===== src/rtl/instr_mem_loader_pkg.sv =====
// rtl/instr_mem_loader_pkg.sv - shared widths, state encoding and halt marker for the program loader
package instr_mem_loader_pkg;

    localparam int WIDTH_B_DEF = 32;
    localparam int ADDR_B_DEF  = 10;
    localparam logic [31:0] HALT_WORD_DEF = 32'hFFFF_FFFF;

    typedef enum logic [1:0] {
        S_IDLE  = 2'd0,
        S_RECV  = 2'd1,
        S_WRITE = 2'd2,
        S_DONE  = 2'd3
    } state_t;

    function automatic int bytes_per_word(input int width);
        return width / 8;
    endfunction

endpackage


===== src/rtl/instr_mem_loader_if.sv =====
// rtl/instr_mem_loader_if.sv - byte stream, instruction memory write port and CPU hold/status bundle
interface instr_mem_loader_if
    import instr_mem_loader_pkg::*;
#(
    parameter int width_B = WIDTH_B_DEF,
    parameter int Addr_B  = ADDR_B_DEF
);
    logic               start;
    logic [7:0]         byte_in;
    logic               byte_valid;
    logic               byte_ready;
    logic               mem_we;
    logic [Addr_B-1:0]  mem_addr;
    logic [width_B-1:0] mem_din;
    logic               cpu_hold;
    logic               done;
    logic [Addr_B:0]    word_count;

    modport slave (
        input  start, byte_in, byte_valid,
        output byte_ready, mem_we, mem_addr, mem_din, cpu_hold, done, word_count
    );

    modport master (
        output start, byte_in, byte_valid,
        input  byte_ready, mem_we, mem_addr, mem_din, cpu_hold, done, word_count
    );

endinterface


===== src/rtl/instr_mem_loader_byte_packer.sv =====
// rtl/instr_mem_loader_byte_packer.sv - packs accepted bytes MSB-first into one instruction word
module instr_mem_loader_byte_packer
    import instr_mem_loader_pkg::*;
#(
    parameter int width_B = WIDTH_B_DEF
) (
    input  logic               clk,
    input  logic               reset,
    input  logic               i_clear,
    input  logic               i_shift,
    input  logic [7:0]         i_byte,
    output logic [width_B-1:0] o_word,
    output logic               o_word_ready
);

    localparam int NB = bytes_per_word(width_B);
    localparam int IW = (NB > 1) ? $clog2(NB) : 1;

    // Only the older bytes need storage; the final byte is taken straight from the input.
    logic [width_B-9:0] r_shift;
    logic [IW-1:0]      r_idx;

    assign o_word       = {r_shift, i_byte};
    assign o_word_ready = i_shift && (r_idx == IW'(NB - 1));

    always_ff @(posedge clk or posedge reset) begin
        if (reset) begin
            r_shift <= '0;
            r_idx   <= '0;
        end else if (i_clear) begin
            r_shift <= '0;
            r_idx   <= '0;
        end else if (i_shift) begin
            r_shift <= o_word[width_B-9:0];
            r_idx   <= o_word_ready ? '0 : r_idx + IW'(1);
        end
    end

endmodule


===== src/rtl/instr_mem_loader.sv =====
// rtl/instr_mem_loader.sv - loads a byte stream into instruction memory from address 0 while stalling the CPU
module instr_mem_loader
    import instr_mem_loader_pkg::*;
#(
    parameter int width_B = WIDTH_B_DEF,
    parameter int Addr_B  = ADDR_B_DEF,
    parameter logic [width_B-1:0] HALT_WORD = width_B'(HALT_WORD_DEF)
) (
    input  logic               clk,
    input  logic               reset,
    instr_mem_loader_if.slave  bus
);

    state_t             r_state;
    state_t             w_state_nxt;
    logic [Addr_B-1:0]  r_addr;
    logic [Addr_B-1:0]  r_mem_addr;
    logic [width_B-1:0] r_mem_din;
    logic [Addr_B:0]    r_word_count;
    logic               r_mem_we;
    logic               r_cpu_hold;
    logic               r_done;

    logic               w_byte_ready;
    logic               w_accept;
    logic               w_load_start;
    logic               w_word_ready;
    logic               w_last_addr;
    logic               w_halt;
    logic               w_we_d;
    logic               w_hold_d;
    logic               w_done_d;
    logic [width_B-1:0] w_word;

    assign w_accept     = bus.byte_valid && w_byte_ready;
    assign w_load_start = bus.start && ((r_state == S_IDLE) || (r_state == S_DONE));
    assign w_last_addr  = (r_addr == {Addr_B{1'b1}});
    assign w_halt       = (r_mem_din == HALT_WORD);

    instr_mem_loader_byte_packer #(
        .width_B (width_B)
    ) u_packer (
        .clk          (clk),
        .reset        (reset),
        .i_clear      (w_load_start),
        .i_shift      (w_accept),
        .i_byte       (bus.byte_in),
        .o_word       (w_word),
        .o_word_ready (w_word_ready)
    );

    always_comb begin
        w_state_nxt = r_state;
        case (r_state)
            S_IDLE:  if (w_load_start) w_state_nxt = S_RECV;
            S_RECV:  if (w_word_ready) w_state_nxt = S_WRITE;
            // Full memory ends the load rather than wrapping onto address 0.
            S_WRITE: w_state_nxt = (w_halt || w_last_addr) ? S_DONE : S_RECV;
            S_DONE:  if (w_load_start) w_state_nxt = S_RECV;
            default: w_state_nxt = S_IDLE;
        endcase
    end

    always_comb begin
        w_byte_ready = (r_state == S_RECV);
        w_we_d       = (w_state_nxt == S_WRITE);
        w_hold_d     = (w_state_nxt == S_RECV) || (w_state_nxt == S_WRITE);
        w_done_d     = (w_state_nxt == S_DONE);
    end

    always_ff @(posedge clk or posedge reset) begin
        if (reset) begin
            r_state      <= S_IDLE;
            r_addr       <= '0;
            r_mem_addr   <= '0;
            r_mem_din    <= '0;
            r_word_count <= '0;
            r_mem_we     <= 1'b0;
            r_cpu_hold   <= 1'b0;
            r_done       <= 1'b0;
        end else begin
            r_state    <= w_state_nxt;
            r_mem_we   <= w_we_d;
            r_cpu_hold <= w_hold_d;
            r_done     <= w_done_d;
            if (w_load_start) begin
                r_addr       <= '0;
                r_word_count <= '0;
            end
            if (w_word_ready) begin
                r_mem_addr <= r_addr;
                r_mem_din  <= w_word;
            end
            if (r_state == S_WRITE) begin
                r_word_count <= r_word_count + (Addr_B + 1)'(1);
                if (w_state_nxt == S_RECV)
                    r_addr <= r_addr + Addr_B'(1);
            end
        end
    end

    assign bus.byte_ready = w_byte_ready;
    assign bus.mem_we     = r_mem_we;
    assign bus.mem_addr   = r_mem_addr;
    assign bus.mem_din    = r_mem_din;
    assign bus.cpu_hold   = r_cpu_hold;
    assign bus.done       = r_done;
    assign bus.word_count = r_word_count;

endmodule

===== src/flat_wrapper.sv =====
// flat-port wrapper written by rule: the top's interface ports become plain ports
module instr_mem_loader_flat import instr_mem_loader_pkg::*;
#(
    parameter int width_B = WIDTH_B_DEF,
    parameter int Addr_B  = ADDR_B_DEF,
    parameter logic [width_B-1:0] HALT_WORD = width_B'(HALT_WORD_DEF)
)
  (clk, reset, bus_start, bus_byte_in, bus_byte_valid, bus_byte_ready, bus_mem_we, bus_mem_addr, bus_mem_din, bus_cpu_hold, bus_done, bus_word_count);
  instr_mem_loader_if #(.width_B(width_B), .Addr_B(Addr_B)) bus_i ();
  input  logic clk;
  input  logic reset;
  input wire logic [$bits(bus_i.start)-1:0] bus_start;
  input wire logic [$bits(bus_i.byte_in)-1:0] bus_byte_in;
  input wire logic [$bits(bus_i.byte_valid)-1:0] bus_byte_valid;
  output wire logic [$bits(bus_i.byte_ready)-1:0] bus_byte_ready;
  output wire logic [$bits(bus_i.mem_we)-1:0] bus_mem_we;
  output wire logic [$bits(bus_i.mem_addr)-1:0] bus_mem_addr;
  output wire logic [$bits(bus_i.mem_din)-1:0] bus_mem_din;
  output wire logic [$bits(bus_i.cpu_hold)-1:0] bus_cpu_hold;
  output wire logic [$bits(bus_i.done)-1:0] bus_done;
  output wire logic [$bits(bus_i.word_count)-1:0] bus_word_count;
  assign bus_i.start = bus_start;
  assign bus_i.byte_in = bus_byte_in;
  assign bus_i.byte_valid = bus_byte_valid;
  assign bus_byte_ready = bus_i.byte_ready;
  assign bus_mem_we = bus_i.mem_we;
  assign bus_mem_addr = bus_i.mem_addr;
  assign bus_mem_din = bus_i.mem_din;
  assign bus_cpu_hold = bus_i.cpu_hold;
  assign bus_done = bus_i.done;
  assign bus_word_count = bus_i.word_count;
  instr_mem_loader #(.width_B(width_B), .Addr_B(Addr_B), .HALT_WORD(HALT_WORD)) u_core (.clk(clk), .reset(reset), .bus(bus_i));
endmodule

===== config.mk =====
export PLATFORM = asap7
export DESIGN_NAME = instr_mem_loader_flat
export DESIGN_NICKNAME = d
export VERILOG_FILES = /design/src/rtl/instr_mem_loader_pkg.sv /design/src/rtl/instr_mem_loader_if.sv /design/src/rtl/instr_mem_loader_byte_packer.sv /design/src/rtl/instr_mem_loader.sv /design/src/flat_wrapper.sv
export SDC_FILE = /design/constraint.sdc
export NUM_CORES = 1
export LEC_CHECK = 0
export BUFFER_PORTS_ARGS = -buffer_cell BUFx2_ASAP7_75t_R
export CORE_MARGIN = 1.5
export CORE_UTILIZATION = 50
export CORNER = TC
export DETAILED_ROUTE_END_ITERATION = 16
export PLACE_DENSITY = 0.75
export SLEW_MARGIN = 10
export SYNTH_ARGS = -nofsm -noshare
export SYNTH_HDL_FRONTEND = slang
export SYNTH_SLANG_ARGS = --single-unit
export TNS_END_PERCENT = 1

===== constraint.sdc =====
# times in ps, capacitances in fF
create_clock -name clk -period 340 [get_ports clk]
set_input_delay 17 -clock clk [delete_from_list [all_inputs] [get_ports clk]]
set_output_delay 17 -clock clk [all_outputs]
set_load 1 [all_outputs]

; ---- After elaboration in Yosys (flattened, before gate mapping)
; Cells that the tools add are included.
[word_totals]
latchBits = 0
n_memories = 0
ramBits = 0
rom_bits = 0
out_inout_bits = 57
ff_bits = 94
[classes]
div = 0
n_addsub = 3
n_eq_ne = 9
order_cmp = 0
n_bitwise = 0
shifts = 0
n_reduce_logical = 10
n_mul = 0
mux = 14
[ops]
columns = cell, count
row1 = two-way mux 24 bit, 2
row2 = "equality test 32 bit, second input constant", 1
row3 = two-way mux 10 bit, 3
row4 = two-way mux 11 bit, 2
row5 = two-way mux 2 bit, 6
row6 = "adder 11 x 1 -> 11 bit, second input constant", 1
row7 = "adder 10 x 1 -> 10 bit, second input constant", 1
row8 = "equality test 10 bit, second input constant", 1
row9 = "equality test 2 bit, second input constant", 5
row10 = one-hot mux 2 bit (3 select lines), 1
row11 = "equality test 2 x 1 -> 1 bit, second input constant", 2
row12 = nonzero test 2 bit, 2
row13 = logical AND 1 bit, 3
row14 = logical OR 1 bit, 3
row15 = "adder 2 x 1 -> 2 bit, second input constant", 1
row16 = logical NOT 2 bit, 1
row17 = OR reduction 2 bit, 1

; ---- Longest topological paths before layout
; Gate-level depths: netlist of run 1.
[logic_depth]
ltp_word = 8
depth_mapped = 9

; ---- By module
; A second synthesis of run 1 with hierarchy kept.
[hier_totals]
hier_cells = 480
hier_area_um2 = 68.307
[by_module_without_submodules]
columns = module, instances, seq_area_each_um2, cells_each, area_each_um2
row1 = instr_mem_loader, 1, 25.777, 358, 49.645
row2 = instr_mem_loader_byte_packer, 1, 9.856, 122, 18.662

; ---- Least setup slack after synthesis of run 1
; OpenSTA, ideal clock, no wires.
[synth_timing]
path_type = register to register
from = register u_core.r_state[0]
to = register u_core.r_mem_addr[2], in the netlist u_core.bus.mem_addr[2]
t_required_ps = 321.2
synth_period_minus_slack_ps = 305.4
path_stages_with_launch = 10
n_path_buf = 3
setup_slack_ps = 34.6
setup_ps = 18.8
t_arrival_ps = 286.6
cell_sequence = DFFASRHQNx1 -> INVx2 -> AND2x4 -> NAND2x2 -> OR3x1 -> BUFx3 -> INVx2 -> BUFx3 -> BUFx4f -> OA21x2
[synth_between]
elab_chain_cells = 3
[synth_lines]
columns = item, line_no
row1 = "start, declared", instr_mem_loader.sv:14  ; state_t r_state;
row2 = "start signal, assigned", instr_mem_loader.sv:82  ; r_state <= w_state_nxt;
row3 = equality test 2 x 1 -> 1 bit, instr_mem_loader.sv:65  ; w_byte_ready = (r_state == S_RECV);
row4 = net bus_byte_ready, flat_wrapper.sv:15  ; output wire logic [$bits(bus_i.byte_ready)-1:0] bus_byte_ready;
row5 = logical AND 1 bit, instr_mem_loader.sv:35  ; assign w_accept = bus.byte_valid && w_byte_ready;
row6 = logical AND 1 bit, instr_mem_loader_byte_packer.sv:24  ; assign o_word_ready = i_shift && (r_idx == IW'(NB - 1));
row7 = "end signal, assigned", instr_mem_loader.sv:91  ; r_mem_addr <= r_addr;
row8 = "end, declared", instr_mem_loader.sv:17  ; logic [Addr_B-1:0] r_mem_addr;
; The timed path passes the listed nets, and every way through them passes these cells.
; A chain may end at the register's enable or synchronous reset.

; ---- Worst setup path in the final report of run 1
[layout_timing]
from = register u_core.r_mem_din[17], in the netlist u_core.bus.mem_din[17]
to = register u_core.r_addr[7]
[layout_between]
elab_chain_cells = 7
[layout_lines]
columns = item, line_no
row1 = "start, declared", instr_mem_loader.sv:18  ; logic [width_B-1:0] r_mem_din;
row2 = "start signal, assigned", instr_mem_loader.sv:92  ; r_mem_din <= w_word;
row3 = equality test 32 bit, instr_mem_loader.sv:38  ; assign w_halt = (r_mem_din == HALT_WORD);
row4 = logical OR 1 bit, instr_mem_loader.sv:58  ; S_WRITE: w_state_nxt = (w_halt || w_last_addr) ? S_DONE : S_RECV;
row5 = two-way mux 2 bit, instr_mem_loader.sv:58
row6 = one-hot mux 2 bit (3 select lines), instr_mem_loader.sv:54  ; case (r_state)
row7 = equality test 2 x 1 -> 1 bit, instr_mem_loader.sv:96  ; if (w_state_nxt == S_RECV)
row8 = two-way mux 10 bit, instr_mem_loader.sv:96
row9 = two-way mux 10 bit, instr_mem_loader.sv:94  ; if (r_state == S_WRITE) begin
row10 = "end signal, assigned", instr_mem_loader.sv:97  ; r_addr <= r_addr + Addr_B'(1);
row11 = "end, declared", instr_mem_loader.sv:16  ; logic [Addr_B-1:0] r_addr;
; Every way passes these cells.

==> results of run 1 <==
==> worst max path at each step <==
stage | start | endpoint | slack, ps | cells past startpoint
CTS | u_core.bus.mem_din[7] | u_core.r_addr[7] | 20 | 6
floorplan | u_core.r_state[0] | u_core.bus.mem_addr[2] | 35 | 9
global route | u_core.bus.mem_din[8] | u_core.r_addr[7] | 10 | 6
global placement | u_core.bus.mem_din[9] | u_core.r_addr[7] | 28 | 6
detailed placement | u_core.bus.mem_din[17] | u_core.r_addr[7] | 21 | 6
finish | u_core.bus.mem_din[17] | u_core.r_addr[7] | 19 | 6
==> cell families after synthesis <==
| logic type | count (synthesis) | share of synthesized area |
|---|---|---|
| AOI/OAI and AO/OA | 99 | 0.164 |
| xor gates and xnor gates | 1 | 0.00250 |
| buffers and inverters | 100 | 0.0823 |
| DFF | 94 | 0.555 |
| other | 1 | 0.000682 |
| and+or+nand+nor | 134 | 0.196 |
==> stage by stage <==
stage	area, µm²	std cells	setup slack, ps
4_1_cts	78.3	700	19.8
2_1_floorplan	68.2	522	34.6
3_3_place_gp	75.4	666	28.0
6_report	78.4	701	18.7
5_1_grt	78.4	701	9.73
3_5_place_dp	75.4	666	21.4
==> final cells by class <==
cell class | count | area share
Tie cell | 94 | 0.0525
Tap cell | 82 | 0.0305
Timing Repair Buffer | 103 | 0.102
Sequential cell | 94 | 0.455
Multi-Input combinational cell | 234 | 0.296
Inverter | 79 | 0.0448
Clock inverter | 3 | 0.00298
Clock buffer | 12 | 0.0162
==> flip-flops by register name, indices dropped and copies added (netlist names) <==
name / flops
u_core.bus.cpu_hold: 1
u_core.bus.done: 1
u_core.bus.mem_addr: 10
u_core.bus.mem_din: 32
u_core.bus.mem_we: 1
u_core.bus.word_count: 11
u_core.r_addr: 10
u_core.r_state: 2
u_core.u_packer.r_idx: 2
u_core.u_packer.r_shift: 24
==> Yosys cell counts, drive strengths merged <==
cell,number
OR5,9
AND5,1
OA33,2
DFFASRHQN,94
OA211,30
AND3,17
BUF,21
NOR2,7
INV,79
XNOR2,1
NAND2,62
AOI21,1
OA21,44
OR2,13
AND2,7
OR3,9
TIEHI,1
NOR3,2
OR4,7
OAI21,5
AO21,17
==> worst register-to-register path, stage by stage (launching register included) <==
cell and delay, ps:
DFFASRHQNx1 65, OR4x1 43, OR5x1 52, OR4x1 48, NAND2x2 38, OR4x2 32, AND3x1 25
==> repair_timing <==
| action | CTS | global route |
|---|---|---|
| hold buffers | 19 | 1 |
| hold endpoints to repair | 66 | 1 |
| endpoints found under the setup margin | 0 | 0 |
==> power groups by stage <==
stage | logic, mW | registers, mW | clock network, mW
2_1_floorplan | 0.449 | 0.601 | 0
3_3_place_gp | 0.577 | 0.611 | 0
3_5_place_dp | 0.583 | 0.615 | 0
4_1_cts | 0.589 | 0.605 | 0.175
5_1_grt | 0.619 | 0.613 | 0.184
6_report | 0.584 | 0.605 | 0.173
==> routing by layer <==
layer | share of wire | vias to the layer above | track usage
M1 | - | 1673 | -
M2 | 0.39 | 2483 | 0.168
M3 | 0.50 | 245 | 0.140
M4 | 0.079 | 51 | 0.0189
M5 | 0.031 | 0 | 0.0233
M6 | 0 | 0 | 0
M7 | 0 | - | 0
==> impl_metrics.ini, run 1 <==
[sta]
setup_viol = 0
relSlewSlack = 0.500
post-route-period-util = 0.945
hold_viol = 0
tightest_slew_ps = 160
slew_viol_final = 0
max_freq_mhz = 3110
hold-worst-slack_ps = 4.91
min_period_ps = 321
timing.setup.tns_ps = 0
fin_skew_ps = 4.88
grt_setup_unrepaired = no

[die]
die_area_um2 = 205
die-width_um = 14.3
io_pins = 69
core_area_um2 = 125
rows = 41
die_height_um = 14.3
initial_core_util = 0.514

[routing]
postRouteAntennaNets = 0
wl_m4_um = 93
drt-total-wl_um = 1180
vias = 4452
dr_wl_m3_um = 583
drt-m2-wl_um = 463
drc = 0
dr.pass1.iters = 4
wl_per_cell_um = 1.68
via_per_inst = 6.35
drt_iter0_drc = 105

[setup_path]
crit_chain = OR4x1 -> OR5x1 -> OR4x1 -> NAND2x2 -> OR4x2 -> AND3x1
crit_type = flop to flop
worstPathRequired_ps = 387
cp_data_arrival_time_ps = 368
crit-reg2reg-capture = u_core.r_addr[7]
regToRegStartpoint = u_core.bus.mem_din[17]
cp_slowest_cell = DFFASRHQNx1
crit_top_cell = OR4x1
start_kind = flop
worst-path-buf-inv = 0
worstSetupEndpointType = flop
cp_max_fo = 13
cpPeakStageDelay_ps = 65
r2r_slack_ps = 19
path_delay_family = simple AND/OR/NAND/NOR gates
r2r_cells = 6

[synthesis]
syn_area_um2 = 64.2
synthCells = 429
avgSynthCellArea_um2 = 0.150
synth_cell_type_count = 32
synth_seq_area_share = 0.555
synthTopCellsByArea = DFFASRHQNx1 (56%), NAND2x1 (8.0%), OA21x2 (7.0%), OA211x2 (5.5%), INVx1 (5.2%)
synth-seq-cells = 94
synth.top_cell.area_share = 0.555
yosys_warnings = 1
netlist.top_cell.by_area = DFFASRHQNx1

[global_routing]
first_global_vias = 4029
track_usage = 0.0713
grt_first_pass_wirelength_um = 1950
gr-total-overflow = 0
grt_max_degree = 49

[run_status]
status = complete, no violations

[power]
swShare = 0.348
power_frac_comb = 0.429
power_mw = 1.36
p_leak_nw = 53.8
clock_power_share = 0.127
switching_power_mw = 0.474
ir_drop_v = 0.00768
sequentialPowerShare = 0.444
power_density_nw_per_um2 = 17400
p_int_mw = 0.887

[cells_and_area]
n_antenna_cell = 0
layout_common_cells = DFFASRHQNx1 (94), TIEHIx1 (94), BUFx2 (90)
nNetsFinal = 627
final_util = 0.627
multi_input_area_um2 = 23.2
seq_area_um2 = 35.6
n_fill_cell = 660
layout-drive-gt1-share = 0.367
syn_to_final_growth_pct = 22.2

[flow_run]
cap_violations = 0

[cts]
cts_resized = 0
cts_tree = built
cts_buffers = 9
postCtsSetupBuffers = 0
clkSinkCount = 94
insertion_delay_ps = 66
cts-root-buf = BUFx4
cts.reportedPaths.clkPinSlew_ps = 26
clock_path_buffers = 2
h-tree-depth = 3

[placed_design]
dp_hpwl_um = 889
numPortBuffers = 68
gp_congestion = 0.520

[worst_hold_path]
whs_path_depth = 4
holdPathEnd = u_core.bus.mem_din[5]
worstHoldPathType = input pin to flop
min_from = bus_byte_in[5]
(Power assumes the default switching activity.)
==> run 2: changes to the inputs <==
ABC_AREA = 1   (was not set)
==> run 2 against run 1 <==
Cell count is 3.3% higher. Fmax is 4.7% higher. Final area is 2.8% higher. Worst setup slack better by 14 ps.
==> impl_metrics.ini, run 2 <==
[setup_path]
start_kind = flop
worstPathRequired_ps = 399
r2r_slack_ps = 33
cp_data_arrival_time_ps = 366
worst-path-buf-inv = 3
r2r_cells = 7
crit_type = flop to flop
crit_chain = INVx3 -> NOR2x2 -> AND3x1 -> BUFx10 -> BUFx3 -> NOR2x1 -> AO21x1
cp_max_fo = 76
regToRegStartpoint = u_core.r_state[1]
crit-reg2reg-capture = u_core.bus.mem_addr[5]
path_delay_family = buffers and inverters
cpPeakStageDelay_ps = 83
worstSetupEndpointType = flop
cp_slowest_cell = DFFASRHQNx1

[synthesis]
synth_seq_area_share = 0.534
yosys_warnings = 1
synth-seq-cells = 94
synthArstFlopShare = 1.00
synthCells = 453
syn_area_um2 = 66.7
synth_cell_type_count = 30
yosysMostFrequentCell = INVx1
synthTopCellsByCount = INVx1 (99), DFFASRHQNx1 (94), NOR2x1 (70)
avgSynthCellArea_um2 = 0.147
synth_ff_type = DFFASRHQNx1
synth.top_cell.area_share = 0.534
netlist.top_cell.by_area = DFFASRHQNx1
synthTopCellsByArea = DFFASRHQNx1 (53%), NOR2x1 (9.2%), AO21x1 (6.6%), INVx1 (6.5%), AO32x1 (5.1%)

[flow_run]
cap_violations = 0

[global_routing]
grt_first_pass_wirelength_um = 2040
track_usage = 0.0746
first_global_vias = 4222
gr-total-overflow = 0
grt_max_degree = 77

[power]
power_mw = 1.21
switching_power_mw = 0.461
clock_power_share = 0.158
p_int_mw = 0.754
p_leak_nw = 51.3
power_density_nw_per_um2 = 15100
swShare = 0.379
power_frac_comb = 0.412
sequentialPowerShare = 0.430
ir_drop_v = 0.00514

[sta]
max_freq_mhz = 3260
slew_viol_final = 0
relSlewSlack = 0.583
timing.setup.tns_ps = 0
fin_skew_ps = 5.05
grt_setup_unrepaired = no
tightest_slew_ps = 133
min_period_ps = 307
post-route-period-util = 0.903
setup_viol = 0
hold_viol = 0

[die]
io_pins = 69
core_area_um2 = 130
die_height_um = 14.5
die_area_um2 = 212
die-width_um = 14.5
rows = 42
initial_core_util = 0.511

[worst_hold_path]
min_from = bus_byte_in[3]
whs_path_depth = 4
worstHoldPathType = input pin to flop
holdPathEnd = u_core.bus.mem_din[3]

[cells_and_area]
seq_area_um2 = 35.6
nNetsFinal = 647
n_antenna_cell = 0
largest_reg_flops = 32
syn_to_final_growth_pct = 20.8
final_common_cell = INVx1
n_fill_cell = 700
layout-drive-gt1-share = 0.230
multi_input_area_um2 = 24.5
layout_common_cells = INVx1 (98), DFFASRHQNx1 (94), TIEHIx1 (94)

[routing]
drt-total-wl_um = 1240
dr.pass1.iters = 4
drc = 0
postRouteAntennaNets = 0
dr_wl_m3_um = 607
wl_per_cell_um = 1.72
drt-m2-wl_um = 470
drt_iter0_drc = 163
via_per_inst = 6.23
vias = 4513
wl_m4_um = 124

[placed_design]
numPortBuffers = 68
dp_hpwl_um = 888
gp_congestion = 0.542

[run_status]
status = complete, no violations

[cts]
cts_resized = 0
cts_buffers = 9
cts_tree = built
cts.reportedPaths.clkPinSlew_ps = 27
insertion_delay_ps = 66
clock_path_buffers = 2
cts-root-buf = BUFx4
h-tree-depth = 3
clkSinkCount = 94
==> run 2: cell types whose count changed in the layout (fill, tap and decap cells not counted), sizes merged, moves of 29 or more <==
cell   delta
NOR2     +69
NAND2    -47
OA21     -41
AO21     +33
OA211    -30
AO32     +29
==> run 2: how the worst max path moves through the flow <==
stage	startpoint	endpoint	slack, ps	cells past startpoint
2_1_floorplan	u_core.r_addr[0]	u_core.bus.cpu_hold	61	8
3_3_place_gp	u_core.r_addr[1]	u_core.r_addr[4]	43	8
3_5_place_dp	u_core.r_addr[1]	u_core.r_addr[4]	40	8
6_report	u_core.r_state[1]	u_core.bus.mem_addr[5]	33	7
4_1_cts	u_core.r_state[1]	u_core.bus.mem_addr[6]	38	7
5_1_grt	u_core.r_state[1]	u_core.bus.mem_addr[5]	27	7
==> run 2: layout make-up <==
type | count | share of cell area
clock buffer | 14 | 0.0197
clock inverter | 2 | 0.00217
inverter | 105 | 0.0588
multi-input combinational | 234 | 0.304
sequential | 94 | 0.442
tap | 84 | 0.0304
tie | 94 | 0.0510
timing repair buffer | 97 | 0.0912
==> run 2: worst reg2reg max path, stage delays in order (launching register included) <==
cell and delay, ps:
DFFASRHQNx1 83, INVx3 18, NOR2x2 16, AND3x1 39
BUFx10 48, BUFx3 57, NOR2x1 15, AO21x1 24
==> run 2: cells by family after synthesis <==
| group | share of synthesized area |
|---|---|
| simple gates | 0.200 |
| flops | 0.534 |
| other cells | 0.000656 |
| xor+xnor | 0.0120 |
| buf+inv | 0.0975 |
| compound gates | 0.155 |
==> run 2: power by group through the flow <==
stage | combinational [mW] | clock [mW] | sequential (mW)
after floorplan | 0.391 | 0 | 0.523
after global placement | 0.494 | 0 | 0.530
after detailed placement | 0.499 | 0 | 0.532
after CTS | 0.505 | 0.195 | 0.523
after global routing | 0.533 | 0.206 | 0.530
final | 0.501 | 0.192 | 0.523
==> run 2: routing by layer <==
| layer | track usage | vias up | part of all wire |
|---|---|---|---|
| M4 | 0.0206 | 46 | 0.10 |
| M2 | 0.175 | 2482 | 0.38 |
| M3 | 0.143 | 290 | 0.49 |
| M5 | 0.0281 | 0 | 0.033 |
| M6 | 0 | 0 | 0 |
| M1 | - | 1695 | - |
| M7 | 0 | - | 0 |
==> run 2: metrics by stage <==
stage	std cells	area, µm²	setup slack [ps]	util	hold WS, ps
3_5_place_dp	686	77.2	40.2	0.592	44.0
4_1_cts	720	80.3	37.6	0.615	0.859
5_1_grt	724	80.6	26.7	0.618	0.198
3_3_place_gp	686	77.2	43.4	0.592	43.9
6_report	724	80.6	33.1	0.618	4.22
2_1_floorplan	546	70.8	61.4	-	24.9
==> run 2: repair_timing <==
action | CTS | global route
setup buffers | 0 | 0
hold endpoints to repair | 58 | 5
hold buffers | 18 | 4
endpoints found under the setup margin | 0 | 0
==> run 3: changes to the inputs <==
CORE_UTILIZATION = 45   (was 50)
PLACE_DENSITY = 0.69   (was 0.75)
SYNTH_HIERARCHICAL = 1   (was not set)
SYNTH_MINIMUM_KEEP_SIZE = 0   (was not set)
==> run 3 against run 2 <==
Global-route usage down 0.88 points. Sequential cell count unchanged. First-iteration DRC count down 28%. Critical path depth up 3. Synthesized cell count up 9.7%. Critical path type unchanged. Largest cell class unchanged.
==> impl_metrics.ini, run 3 <==
[synthesis]
synth.top_cell.area_share = 0.493
syn_area_um2 = 72.3
netlist.top_cell.by_area = DFFASRHQNx1
avgSynthCellArea_um2 = 0.145
synth_seq_area_share = 0.493
synth_cell_type_count = 32
synthCells = 497
synth-seq-cells = 94
synthTopCellsByCount = INVx1 (108), DFFASRHQNx1 (94), NOR2x1 (81)
synth_ff_type = DFFASRHQNx1
synthArstFlopShare = 1.00
yosys_warnings = 34
yosysMostFrequentCell = INVx1
synthTopCellsByArea = DFFASRHQNx1 (49%), NOR2x1 (9.8%), INVx1 (6.5%), AO21x1 (5.6%), OAI22x1 (4.8%)

[cells_and_area]
layout_common_cells = INVx1 (106), BUFx2 (97), DFFASRHQNx1 (94), TIEHIx1 (94), NOR2x1 (81)
final_common_cell = INVx1
final_util = 0.547
n_antenna_cell = 0
nNetsFinal = 690
final_cells = 774
largest_reg_flops = 32
syn_to_final_growth_pct = 18.8
layout-drive-gt1-share = 0.255

[die]
die_area_um2 = 246
io_pins = 69
initial_core_util = 0.461
die-width_um = 15.7
core_area_um2 = 157
die_height_um = 15.7
rows = 46

[routing]
via_per_inst = 5.90
postRouteAntennaNets = 0
drc = 0
wl_per_cell_um = 1.64
dr.pass1.iters = 4
drt-total-wl_um = 1270
drt_iter0_drc = 117
vias = 4568

[worst_hold_path]
worstHoldPathType = input pin to async pin

[global_routing]
gr-total-overflow = 0
grt_first_pass_wirelength_um = 2100
grt_max_degree = 85
first_global_vias = 4353
track_usage = 0.0657

[sta]
timing.setup.tns_ps = 0
relSlewSlack = 0.306
post-route-period-util = 0.947
fin_skew_ps = 5.09
grt_setup_unrepaired = no
slew_viol_final = 0
setup_viol = 0
hold_viol = 0
min_period_ps = 322
hold-worst-slack_ps = 0.598
tightest_slew_ps = 222
max_freq_mhz = 3110

[power]
power_density_nw_per_um2 = 14400
ir_drop_v = 0.00491
p_leak_nw = 57.0

[flow_run]
cap_violations = 0

[cts]
postCtsSetupBuffers = 0
cts_buffers = 9
cts-hold-fix-buffers = 24
h-tree-depth = 3
clkSinkCount = 94
insertion_delay_ps = 66
cts-root-buf = BUFx4
cts_resized = 0
cts_tree = built
cts.reportedPaths.clkPinSlew_ps = 27
clock_path_buffers = 2

[placed_design]
numPortBuffers = 68
gp_congestion = 0.524
dp_cells = 730
dp_hpwl_um = 940

[setup_path]
start_kind = flop
worstPathRequired_ps = 400
regToRegStartpoint = u_core/r_state[0]
worstSetupEndpointType = flop
crit-reg2reg-capture = u_core/r_addr[5]
cp_data_arrival_time_ps = 382
r2r_slack_ps = 18
r2r_cells = 10
crit_type = flop to flop
cp_max_fo = 10

[run_status]
status = complete, no violations
[run 3: cell types whose count changed after synthesis, sizes merged, moves of 3 or more]
| cell | previous run | this run |
|---|---|---|
| OAI21 | 9 | 5 |
| XOR2 | 4 | 8 |
| BUF | 19 | 27 |
| OR3 | 3 | 0 |
| AND3 | 8 | 5 |
| NAND2 | 15 | 46 |
| AO21 | 50 | 46 |
| AO31 | 0 | 10 |
| NAND3 | 13 | 10 |
| AO32 | 29 | 2 |
| AOI21 | 7 | 4 |
| INV | 105 | 114 |
| OAI22 | 2 | 24 |
| NOR2 | 76 | 83 |
[run 3: power by group]
group	internal [mW]	switching [mW]	leakage, nW	total (mW)
registers	0.413	0.108	14.6	0.521
logic	0.217	0.312	40.4	0.529
clock network	0.0741	0.112	2.01	0.186
total	0.704	0.531	57.0	1.24
[run 3: cell families after synthesis]
family                 after synthesis  synth area share
buffers and inverters              141             0.110
AND/OR/NAND/NOR                    156             0.217
flip-flops                          94             0.493
AO/OA/AOI/OAI                       96             0.161
other                                2           0.00121
XOR/XNOR                             8            0.0178
[run 3: worst max-delay path, cell delays in order (launching register included)]
cell and delay [ps]:
DFFASRHQNx1 68, INVx2 17, AND3x2 32, NAND2x1 18, NOR2x1 19, AND3x1 39
NOR2x1 21, INVx1 23, NOR3x2 34, NAND2x1 30, NAND2x2 11
[run 3: final cells by class]
cell class,count,area (µm²)
flip-flops and latches,94,35.6
tie cells,94,4.11
repair buffers,105,7.83
fillers,850,71.1
multi-input cells,260,28.6
clock buffers,11,1.27
clock inverters,4,0.379
well taps,92,2.68
inverters,114,5.28
[run 3: metal layers]
metal | up-vias | routed length [µm] | global-route usage
M5 | 0 | 49 | 0.0258
M2 | 2527 | 513 | 0.153
M6 | 0 | 0 | 0
M7 | - | 0 | 0
M3 | 224 | 605 | 0.127
M1 | 1770 | - | -
M4 | 47 | 101 | 0.0168
[run 3: per-stage QoR]
stage | instance area (µm²) | power, mW | setup WS (ps)
floorplan | 76.3 | 0.965 | 5.70
global placement | 82.1 | 1.05 | 30.1
detailed placement | 82.1 | 1.06 | 23.1
CTS | 85.5 | 1.24 | 18.0
global route | 85.8 | 1.29 | 0.610
finish | 85.8 | 1.24 | 18.1
[run 3: worst max path at each step]
stage	startpoint	end	slack, ps	depth (start not counted)
2_1_floorplan	u_core/r_state[0]	u_core/r_addr[2]	6	10
3_5_place_dp	u_core/r_state[0]	u_core/r_addr[5]	23	10
5_1_grt	u_core/r_state[0]	u_core/r_addr[5]	0.6	10
4_1_cts	u_core/r_state[0]	u_core/r_addr[5]	18	10
3_3_place_gp	u_core/r_state[0]	u_core/r_addr[8]	30	10
6_report	u_core/r_state[0]	u_core/r_addr[5]	18	10
